--- config.mk ---
export PLATFORM = ihp-sg13g2
export DESIGN_NAME = piso_serializer
export DESIGN_NICKNAME = d
export VERILOG_FILES = /design/src/rtl/piso_serializer.sv
export SDC_FILE = /design/constraint.sdc
export NUM_CORES = 1
export LEC_CHECK = 0
export ABC_AREA = 1
export ABC_CLOCK_PERIOD_IN_PS = 800
export BUFFER_PORTS_ARGS = -buffer_cell sg13g2_buf_2
export CORE_AREA = 25 25 88 91
export DETAILED_ROUTE_END_ITERATION = 10
export DIE_AREA = 0 0 113 116
export GPL_TIMING_DRIVEN = 0
export PLACE_DENSITY = 0.61
export SLEW_MARGIN = 5
export SYNTH_ARGS = -nofsm -noshare
export SYNTH_HDL_FRONTEND = slang
export SYNTH_SLANG_ARGS = --single-unit
--- constraint.sdc ---
create_clock -name clk -period 0.8 [get_ports clk]
set_input_delay 0.12 -clock clk [delete_from_list [all_inputs] [get_ports clk]]
set_output_delay 0.12 -clock clk [all_outputs]
set_load 0.01 [all_outputs]
--- src/rtl/piso_serializer.sv ---
// LSB-first parallel-in/serial-out serializer with a valid/ready load handshake.
// Define PISO_PARITY_EN to append an even-parity bit to every frame.
module piso_serializer #(
  parameter int WIDTH = 8
) (
  input  logic             clk,
  input  logic             reset,
  input  logic             load_valid,
  input  logic [WIDTH-1:0] load_data,
  output logic             load_ready,
  output logic             serial_out,
  output logic             serial_valid,
  output logic             done
);

  localparam int CW = $clog2(WIDTH + 1);
  localparam logic [CW-1:0] LAST = CW'(WIDTH - 1);

`ifdef PISO_PARITY_EN
  typedef enum logic [1:0] {IDLE, SHIFT, PARITY} state_t;
`else
  typedef enum logic [1:0] {IDLE, SHIFT} state_t;
`endif

  state_t           state_q;
  logic [WIDTH-1:0] shift_q;
  logic [WIDTH-1:0] shift_d;
  logic [CW-1:0]    cnt_q;
  logic [CW-1:0]    cnt_d;
  logic             serial_valid_q;
  logic             done_q;
  logic             load_ready_q;
`ifdef PISO_PARITY_EN
  logic             parity_q;
`endif

  // Zero-filled shifting leaves the register empty once a frame has fully drained.
  assign shift_d = {1'b0, shift_q[WIDTH-1:1]};
  assign cnt_d   = cnt_q + CW'(1);

  always_ff @(posedge clk) begin
    if (!reset) begin
      state_q        <= IDLE;
      shift_q        <= '0;
      cnt_q          <= '0;
      serial_valid_q <= 1'b0;
      done_q         <= 1'b0;
      load_ready_q   <= 1'b1;
`ifdef PISO_PARITY_EN
      parity_q       <= 1'b0;
`endif
    end else begin
      case (state_q)
        IDLE: begin
          if (load_valid && load_ready_q) begin
            state_q        <= SHIFT;
            shift_q        <= load_data;
            cnt_q          <= '0;
            serial_valid_q <= 1'b1;
            done_q         <= 1'b0;
            load_ready_q   <= 1'b0;
`ifdef PISO_PARITY_EN
            parity_q       <= ^load_data;
`endif
          end
        end
        SHIFT: begin
          shift_q <= shift_d;
          if (cnt_q == LAST) begin
`ifdef PISO_PARITY_EN
            state_q        <= PARITY;
            serial_valid_q <= 1'b1;
            done_q         <= 1'b1;
            load_ready_q   <= 1'b0;
`else
            state_q        <= IDLE;
            serial_valid_q <= 1'b0;
            done_q         <= 1'b0;
            load_ready_q   <= 1'b1;
`endif
          end else begin
            cnt_q          <= cnt_d;
            serial_valid_q <= 1'b1;
            load_ready_q   <= 1'b0;
`ifdef PISO_PARITY_EN
            done_q         <= 1'b0;
`else
            done_q         <= (cnt_d == LAST);
`endif
          end
        end
`ifdef PISO_PARITY_EN
        PARITY: begin
          state_q        <= IDLE;
          serial_valid_q <= 1'b0;
          done_q         <= 1'b0;
          load_ready_q   <= 1'b1;
        end
`endif
        default: begin
          state_q        <= IDLE;
          serial_valid_q <= 1'b0;
          done_q         <= 1'b0;
          load_ready_q   <= 1'b1;
        end
      endcase
    end
  end

`ifdef PISO_PARITY_EN
  assign serial_out = (state_q == PARITY) ? parity_q : shift_q[0];
`else
  assign serial_out = shift_q[0];
`endif
  assign serial_valid = serial_valid_q;
  assign done         = done_q;
  assign load_ready   = load_ready_q;

endmodule

Word-level counts from Yosys, hierarchy flattened
Cells that the tools add are included.
{ "classes": {"n_addsub": 1, "muxes": 16, "eq_ne": 6, "n_reduce_logical": 6} }
{ "op_table": {"columns": ["op", "n"], "rows": [
  ["8-bit case mux with 2 select lines", 1],
  ["4-bit by 3-bit equality test with 1-bit output (second input constant)", 2],
  ["4-bit two-way mux", 2],
  ["8-bit two-way mux", 1],
  ["4-bit case mux with 2 select lines", 1],
  ["2-bit inequality test (second input constant)", 3],
  ["1-bit case mux with 2 select lines", 3],
  ["1-bit two-way mux", 5],
  ["4-bit by 1-bit adder with 4-bit output (second input constant)", 1],
  ["2-bit two-way mux", 2],
  ["2-bit case mux with 2 select lines", 1],
  ["2-bit AND reduction", 2],
  ["3-bit AND reduction", 1],
  ["2-bit by 1-bit equality test with 1-bit output (second input constant)", 1],
  ["2-bit zero test", 1],
  ["2-bit nonzero test", 1],
  ["1-bit logical AND", 1]
]} }
{ "totals": {"word_cells": 35, "ff_bits": 17, "output_inout_bits": 4} }

Logic depth before layout (Yosys ltp)
Gate-level depths: netlist (run 1).
{ "logic_depth": {"depth_word": 4, "depth_mapped": 6} }

Worst setup path before layout (run 1)
Ideal clock, no wire load.
{ "synth_timing": {"path_kind": "register to register", "startpoint": "register load_ready_q, in the netlist load_ready", "endpoint": "register cnt_q[2]", "t_arrival_ps": 573, "required_ps": 681, "setup_ps": 119, "stages_incl_launch_ff": 6, "path_buffers": 0, "setup_slack_ps": 109, "path_cell_list": "dfrbpq_1 nand2_1 nor2_2 a21oi_1 nor2b_1 nor2_1"} }
{ "synth_via": {"elab_chain_len": 3} }
{ "synth_lines": {"columns": ["element", "line_no", "rtl"], "rows": [
  ["start: declaration", "32", "logic load_ready_q;"],
  ["start signal: assignment", "48", "load_ready_q <= 1'b1;"],
  ["start signal: assignment", "61", "load_ready_q <= 1'b0;"],
  ["start signal: assignment", "79", "load_ready_q <= 1'b1;"],
  ["1-bit logical AND", "55", "if (load_valid && load_ready_q) begin"],
  ["2-bit inequality test (no line)", null, null],
  ["3-bit AND reduction (no line)", null, null],
  ["end signal: assignment", "82", "cnt_q <= cnt_d;"],
  ["end: declaration", "28", "logic [CW-1:0] cnt_q;"]
]} }
Every way passes these cells.
A chain may end at the register's enable or synchronous reset.

Final worst setup path (run 1)
{ "layout_timing": {"startpoint": "register state_q[0]", "endpoint": "register shift_q[5]"} }
{ "layout_via": {"elab_chain_len": 3, "word_cells_on_any_way": 6, "classes_between": "eq/ne: 2; mux: 1; reduce/logical: 3"} }
{ "layout_lines": {"columns": ["element", "line_no", "rtl"], "rows": [
  ["start: declaration", "25", "state_t state_q;"],
  ["start signal: assignment", "43", "state_q <= IDLE;"],
  ["start signal: assignment", "56", "state_q <= SHIFT;"],
  ["start signal: assignment", "76", "state_q <= IDLE;"],
  ["2-bit by 1-bit equality test with 1-bit output / 2-bit zero test (equally long branches)", "53", "case (state_q)"],
  ["2-bit nonzero test (no line) / 2-bit inequality test (equally long branches)", null, null],
  ["2-bit AND reduction (no line)", null, null],
  ["end signal: assignment", "57", "shift_q <= load_data;"],
  ["end signal: assignment", "68", "shift_q <= shift_d;"],
  ["end: declaration", "26", "logic [WIDTH-1:0] shift_q;"]
]} }
Several ways; a longest one is shown, not always the timed one.

==> results.md, run 1 <==
- For this run, the total global-route usage over all layers was measured as 0.03029.
- The clock sink total is 16.
- After the last flow step, the layout net total stands at 140.
- The fraction of power consumed by combinational cells is 0.125.
- The routed via count is between 600 and 700.
- Entering global routing, the biggest net connects 9 pins.
- The layout has between 200 and 300 filler cells.
- The post-route setup TNS is 0 ps.
- The height of the chip is ~120 um.
- The clock tree from TritonCTS is built.
- The share of the core filled with cells in the final layout is 0.4543.
- For this run, global-route usage on Metal4 was measured as 0.
- The average cell area after synthesis is roughly 17 sq um.
- The clock transition time at the flip-flop clock pins of the worst setup and hold paths is roughly 50 ps.
- The die is around 110 um wide.
- Wires add up to 2.667 mm.
- The arrival time of the worst setup path is between 800 and 900 ps.
- The synthesized netlist occupies a cell area of around 0.0013 sq mm.
- Dividing the final minimum period by the clock period gives 0.9756.
- Across the routed clock network, the largest skew measured is between 2 and 2.5 ps.
- The remaining max-slew budget at the tightest pin is 0.9309.
- The initial cell density of the core is 0.3321.
- The share of Yosys cell area claimed by the top area cell type is 0.5887.
- The flow ran to the end, and the final reports show no timing, DRC or antenna violations.
- The maximum achievable frequency is 1281 MHz.
- The post-synthesis register bit count is 16.
- The critical path required time is roughly 860 ps.
- During placement, the flow inserted port buffers numbering 14.
- After detailed routing, the average wire length per cell comes to ~21 um.
- The share of total power dissipated in sequential elements is 0.697.
- The tapcell count is 0.
- The analysis attributes to cell leakage a power of ~140 nW.
- The final max-slew violation count is 0.
- The number of I/O pins is 15.
- Ranked by total cell area, the synthesized netlist is headed by dfrbpq_1 (59%), a21oi_1 (8.2%), nand2_1 (7.1%).
- In the final layout, the multi-input gates occupy between 400 and 500 sq um.
- The clock insertion delay at the later pin of the skew report is 180 ps.
- The internal power is roughly 1.4 mW.
- For the pin with the worst max-slew slack, the measured transition is roughly 170 ps.
- The clock power share is 0.179.
- The max-cap check violation count is 0.
- For this run, design rule violations remaining after detail routing come to 0.
- The initial antenna violation count is 0.
- The number of DRC violations after detailed-routing iteration 0 is 48.
- The core region is around 0.004 sq mm.
- In the global route stage, Metal2 resource usage came out at 0.08087.
- The worst setup path is captured at a register.
- The kind of start point of the critical path is a register.
- The die covers 0.01311 sq mm.
- CTS built an H-tree with a depth of 2.
- The post-route antenna net violation count is 0.
- The highest fanout seen on the critical path is 8.
- The via count of the first global-routing pass is 653.
- Of the cells placed in the final design, the portion with a size suffix greater than 1 is 0.3071.
- The post-synthesis cell type count is 20.
- For this run, the register share of the synthesized area comes to 0.5887.
- The hold buffer count at cts is 0.
- The library cell occupying the most area in the post-synthesis netlist is dfrbpq_1.
- The number of warning messages in the yosys log is 1.
- Setup repair after global routing could not meet its margin everywhere.
- The final weighted congestion in routability-driven placement is between 0.5 and 0.6.
- The floorplan has 17 rows.
- The switching power is around 290 uW.
- The first global-routing pass estimated a little over 4 mm of wire.
- The wire-length estimate of the detail-placed layout is about 2.0 mm.
- Using the TritonRoute via totals, the vias-per-cell ratio works out to between 5 and 6.
- The total chip power is between 1.5 and 2 mW.
- In this run, CTS created clock tree buffers numbering 5.
- The maximum buffer depth of the clock tree is 2.
- The critical path is of the register to register type.
- In this run the clock root is driven by a buf_2.
- The time the worst path needs with I/O delays and setup is approximately 800 ps.
- Setup violations remaining at the end of the flow were counted as 0.
- The power density over the cells is between 900 and 1000 mW/mm^2.
- The number of max-fanout violations in the final report is 0.
- The residual overflow from global routing is 0.
- The switching power share of the total is 0.1756.
- The global routing usage on Metal3 is 0.04395.
- The layout overhead on the synthesized area is 36.78%.
- The final hold slack is roughly 100 ps.
- The number of hold-slack violations in the final timing report is 0.
- The repair_antennas step left the layout with diodes totalling 0.
- The most used routing layer is Metal2.
- The largest voltage drop on the vdd net is around 0.0038 V.
- The path class of the tightest hold or removal check is input port to register.
- Registers take approximately 790 sq um.
- The number of instances in the synthesized netlist is 77.
- The number of detailed-route iterations in the first pass is 4.
==> state kept, by name, indices dropped and copies added, names as in the netlist <==
name          count
serial_valid      1
load_ready        1
cnt_q             4
shift_q           8
state_q           1
done              1
==> final timing paths <==
kind	start	endpoint	slack (ps)	depth (start not counted)
setup / recovery	state_q[0]	shift_q[5]	20	6
hold / removal	load_data[0]	shift_q[0]	100	3
hold reg to reg	serial_valid	serial_valid	310	2
setup reg to reg	state_q[0]	shift_q[5]	20	6
==> final cells by class <==
cell class | count | share of cell area
clock buffers | 5 | 0.02490
flip-flops and latches | 16 | 0.4343
plain buffers | 3 | 0.02191
tie cells | 16 | 0.06374
repair buffers | 30 | 0.1753
multi-input cells | 52 | 0.2649
inverters | 5 | 0.01494
==> routing by layer <==
| layer | share of wire | vias to the layer above | wire (um) |
|---|---|---|---|
| Metal3 | 0.37 | 6 | 983 |
| Metal1 | - | 360 | - |
| Metal5 | 0 | - | 0 |
| Metal4 | 0.0049 | 0 | 13 |
| Metal2 | 0.63 | 276 | 1670 |
==> what timing repair did <==
action	in CTS	in global routing
pin swaps	2	2
endpoints found under the setup margin	14	15
gates resized for setup	10	7
setup buffers	2	10
==> synth_stat cells, drive strengths merged <==
| library cell | instances |
|---|---|
| tiehi | 1 |
| nand4 | 1 |
| nand2 | 16 |
| buf | 3 |
| nand2b | 1 |
| and3 | 1 |
| a21oi | 13 |
| nor2 | 7 |
| nand3 | 1 |
| dfrbpq | 16 |
| nor2b | 2 |
| a22oi | 8 |
| inv | 5 |
| o21ai | 2 |
==> placed cells by master (no fill, tap or decap) <==
master	instances
a21oi_1	11
a21oi_2	2
a22oi_1	8
and3_1	1
buf_1	11
buf_16	1
buf_2	23
buf_8	3
dfrbpq_1	12
dfrbpq_2	4
inv_1	5
nand2_1	13
nand2_2	3
nand2b_1	1
nand3_1	1
nand4_1	1
nor2_1	5
nor2_2	2
nor2b_1	1
nor2b_2	1
o21ai_1	2
tiehi	16
==> cell families after synthesis <==
logic type,count (synthesis),synth area share
AOI/OAI and AO/OA,23,0.1715
and+or+nand+nor,29,0.1840
buffers and inverters,8,0.05042
DFF,16,0.5887
other,1,0.005451
==> per-stage QoR <==
stage	cells	cell area [sq um]	setup slack, ps
5_1_grt	127	1822	-51.86
3_5_place_dp	110	1597	-312.5
4_1_cts	117	1706	1.314
2_1_floorplan	92	1441	108.9
3_3_place_gp	106	1568	9.507
6_report	127	1822	19.50
==> power groups by stage <==
stage	clock (mW)	sequential [mW]	combinational (mW)
after floorplan	0	1.16	0.0834
after global placement	0	1.16	0.134
after detailed placement	0	1.17	0.145
after CTS	0.306	1.15	0.171
after global routing	0.354	1.15	0.231
final	0.296	1.15	0.206
==> critical path, stage by stage, from the launching register on <==
cell      delay (ps)
dfrbpq_2         210
buf_8             80
buf_16            70
nor2_2            70
buf_8            100
a22oi_1           60
a21oi_1           70
(Power assumes the default switching activity.)
==> run 2: changes to the inputs <==
==> config.mk (replaced) <==
export PLATFORM = ihp-sg13g2
export DESIGN_NAME = piso_serializer
export DESIGN_NICKNAME = d
export VERILOG_FILES = /design/src/rtl/piso_serializer.sv
export SDC_FILE = /design/constraint.sdc
export NUM_CORES = 1
export LEC_CHECK = 0
export ABC_CLOCK_PERIOD_IN_PS = 850
export BUFFER_PORTS_ARGS = -buffer_cell sg13g2_buf_2
export CORE_AREA = 25 25 88 91
export DETAILED_ROUTE_END_ITERATION = 10
export DIE_AREA = 0 0 113 116
export GPL_TIMING_DRIVEN = 0
export PLACE_DENSITY = 0.65
export SYNTH_ARGS = -nofsm -noshare
export SYNTH_HDL_FRONTEND = slang
export SYNTH_SLANG_ARGS = --single-unit
==> constraint.sdc (replaced) <==
create_clock -name clk -period 0.85 [get_ports clk]
set_input_delay 0.1275 -clock clk [delete_from_list [all_inputs] [get_ports clk]]
set_output_delay 0.1275 -clock clk [all_outputs]
set_load 0.01 [all_outputs]
==> run 2 against run 1 <==
  * Critical path depth fell by 2
  * Clock skew up 1.9 ps
  * Sequential power fell by 4%
  * Critical path type unchanged
  * Largest cell class unchanged
  * Highest routed layer unchanged
==> results.md, run 2 <==
- The final max-slew violation count is 0 (unchanged).
- The capturing element of the worst setup path is load_ready.
- The average cell area after synthesis is 17.56 sq um (+1.5%).
- The tapcell count came to 0 (unchanged).
- The static leakage power is 141.8 nW (-1.6%).
- The residual overflow from global routing is 0 (unchanged).
- The post-route antenna net violation count is 0 (unchanged).
- The total chip power came to 1.562 mW (-5.7%).
- In the layout the commonest cells are buf_2 (22), tiehi (16), o21ai_1 (15), dfrbpq_1 (15), a21oi_1 (14).
- The path class of the tightest hold or removal check is input port to register.
- The site row count was 17 (unchanged).
- The largest registers in the layout are shift_q (8), cnt_q (4).
- The number of flip-flops under the largest register name came to 8 (unchanged).
- The H-tree depth reported by CTS was 2 (unchanged).
- More flip-flops sit in one register than any other, and that register is shift_q.
- The length in cells of the worst reg-to-reg path came to 4 (-2).
- The largest voltage drop on the vdd net is 0.004448 V (+16%).
- The floorplan die width is 113 um (unchanged).
- The remaining max-slew budget at the tightest pin is 0.9355 (+0.004677).
- The total number of nets in the final design came to 137 (-2.1%).
- The number of detailed-route iterations in the first pass was 4 (unchanged).
- The wire length of the first global-routing pass is 4.248 mm (+2.4%).
- The area of placed instances came to 0.001745 sq mm (+9.3%).
- The height of the chip is 116 um (unchanged).
- Relative to the synthesized area, the layout overhead comes to 24.23%.
- The hold buffer count at cts was 0 (unchanged).
- The via-per-instance ratio is 5.435 (+7.5%).
- The count of endpoints failing setup in the final report came to 0 (unchanged).
- The synthesized design spends more area on one cell type than any other, namely dfrbpq_1.
- The arrival time of the worst setup path was 900 ps (+60 ps).
- The launching element of the worst setup path is state_q[0].
- The setup clock skew after layout came to 4.262 ps (+1.945 ps).
- The actual transition at the worst max-transition pin is 161.6 ps (-11.73 ps).
- The clock sink total was 16 (unchanged).
- The slack of the worst reg-to-reg path is 30 ps (about the same).
- The worst flop-to-flop path endpoint is load_ready.
- The count of placed standard cells including taps came to 118 (+7.3%).
- The number of warning messages in the yosys log was 1 (unchanged).
- The setup path with the least slack is of type register to register.
- The flow ran to the end, and the final reports show no timing, DRC or antenna violations.
- The number of max-fanout violations in the final report is 0 (unchanged).
- In this run the clock root is driven by a buf_2.
- The most used flip-flop cell after synthesis is dfrbpq_1.
- The number of instances in the synthesized netlist is 84 (+9.1%).
- The final weighted congestion in routability-driven placement is 0.4666 (-6.8%).
- The sequential cell area fraction in the yosys report was 0.5314 (-0.05731).
- The initial cell density of the core was 0.3679 (+0.03575).
- TritonCTS built the clock tree.
- The max-cap check violation count is 0 (unchanged).
- The final instance count without filler cells is 124 (-2.4%).
- The number of hold-slack violations in the final timing report was 0 (unchanged).
- The CTS buffer count is 5 (unchanged).
- STA classifies the critical path startpoint as a register.
- The post-synthesis register bit count came to 16 (unchanged).
- The leading cell type in the layout, fill and taps excluded is buf_2.
- The total detailed-routing wirelength came to 2.611 mm (-2.1%).
- By area the synthesized netlist is led by dfrbpq_1 (53%), a21oi_1 (9.8%), o21ai_1 (9.2%).
- The category of the worst setup path capture point is a register.
- The clock insertion delay at the later pin of the skew report is 180 ps (about the same).
- The number of antenna repair diodes is 0 (unchanged).
- The total core area is 0.004010 sq mm (unchanged).
- The clock transition time at the flip-flop clock pins of the worst setup and hold paths is 50 ps (about the same).
- The per-cell routed wire length was 21.06 um (+0.27%).
- The share of the clock period used by the worst path after layout is 0.9703 (-0.005285).
- The mapped cell area is 0.001475 sq mm (+11%).
- The initial antenna violation count is 0 (unchanged).
- The via count of the first global-routing pass came to 705 (+8.0%).
- The routed via count was 674 (+5.0%).
- The fraction of final layout cells sized beyond drive strength 1 is 0.2661 (-0.04096).
- The maximum achievable frequency is 1212 MHz (-5.4%).
- Setup repair after global routing could not meet its margin everywhere.
- The maximum buffer depth of the clock tree is 2 (unchanged).
- The share of Yosys cell area claimed by the top area cell type is 0.5314 (-0.05731).
- Ranked by instance count, the synthesized netlist is headed by a21oi_1 (16), dfrbpq_1 (16), o21ai_1 (15).
- The die outline area was 0.01311 sq mm (unchanged).
- The global routing usage summed across all routing layers was 0.03061 (+0.0003131).
- The critical path required time was 920 ps (+60 ps).
- The largest net degree at the start of global routing came to 9 (unchanged).
- The number of I/O pins is 15 (unchanged).
- The final hold slack is 98.78 ps (-5.834 ps).
- The post-synthesis cell type count is 22 (+10%).
- The highest fanout seen on the critical path was 6 (-2).
- The time the worst path needs with I/O delays and setup was 824.8 ps (+44.29 ps).
- The worst register-to-register path begins at state_q[0].
- The power density over the cells is 852.1 mW/mm^2 (-6.2%).
- The number of DRC violations after detailed-routing iteration 0 is 42 (-13%).
- The DRC violation count after routing was 0 (unchanged).
- The placed wire-length estimate is 2.058 mm (+3.3%).
- The final cell area excluding filler cells came to 0.001833 sq mm (+0.60%).
- The total of buffers placed on input and output ports was 13 (-1).
## run 2: how the worst min path moves through the flow
stage / start / slack, ps / cells after the start / to
after global routing: reset / 80 / 3 / shift_q[0]
after global placement: serial_valid / 280 / 2 / serial_valid
after floorplan: cnt_q[2] / 290 / 2 / cnt_q[2]
final: reset / 100 / 3 / shift_q[0]
after CTS: reset / 90 / 3 / shift_q[0]
after detailed placement: done / 290 / 2 / done
## run 2: area by class of cell
type / instances / area, sq um
Sequential cell: 16 / 785.6
Inverter: 4 / 23.59
Multi-Input combinational cell: 57 / 575.2
Tie cell: 16 / 116.1
Clock buffer: 5 / 45.36
Fill cell: 256 / 2177
Buffer: 5 / 50.80
Timing Repair Buffer: 21 / 235.9
## run 2: per-layer routing
layer	track usage	up-vias	wire (um)
Metal3	0.04675	7	1088
Metal2	0.07876	291	1463
Metal5	0	-	0
Metal4	0	0	59
Metal1	-	376	-
## run 2: power breakdown
part,switching [mW],internal (mW),total [mW]
clock,0.158,0.116,0.274
combinational,0.0927,0.0935,0.186
sequential,0.0233,1.08,1.10
total,0.274,1.29,1.56
## run 2: per-stage QoR
| step | setup WS, ps | TNS [ps] | utilization |
|---|---|---|---|
| 6_report | 25.21 | 0 | 0.4570 |
| 5_1_grt | -20.51 | -20.51 | 0.4570 |
| 4_1_cts | -1.820 | -2.906 | 0.4593 |
| 3_5_place_dp | -141.8 | -801.0 | 0.4353 |
| 3_3_place_gp | 54.31 | 0 | 0.4244 |
| 2_1_floorplan | 86.64 | 0 | - |
## run 2: cell families after synthesis
logic type,Yosys count,synth area share
and+or+nand+nor,15,0.09594
AOI/OAI and AO/OA,41,0.2767
xor gates and xnor gates,1,0.009840
buffers and inverters,10,0.08118
DFF,16,0.5314
other,1,0.004920
## run 2: timing repair
item / 4_1_cts / 5_1_grt
setup buffers: 0 / 2
setup endpoints to repair: 14 / 12
gates cloned: 0 / 0
pin swaps: 1 / 1
resized for setup: 9 / 4
## run 2: critical path, cell delays in order (launching register included)
cell      delay (ps)
dfrbpq_2         230
buf_16            90
and4_2           190
a21o_2           140
a21o_1            70
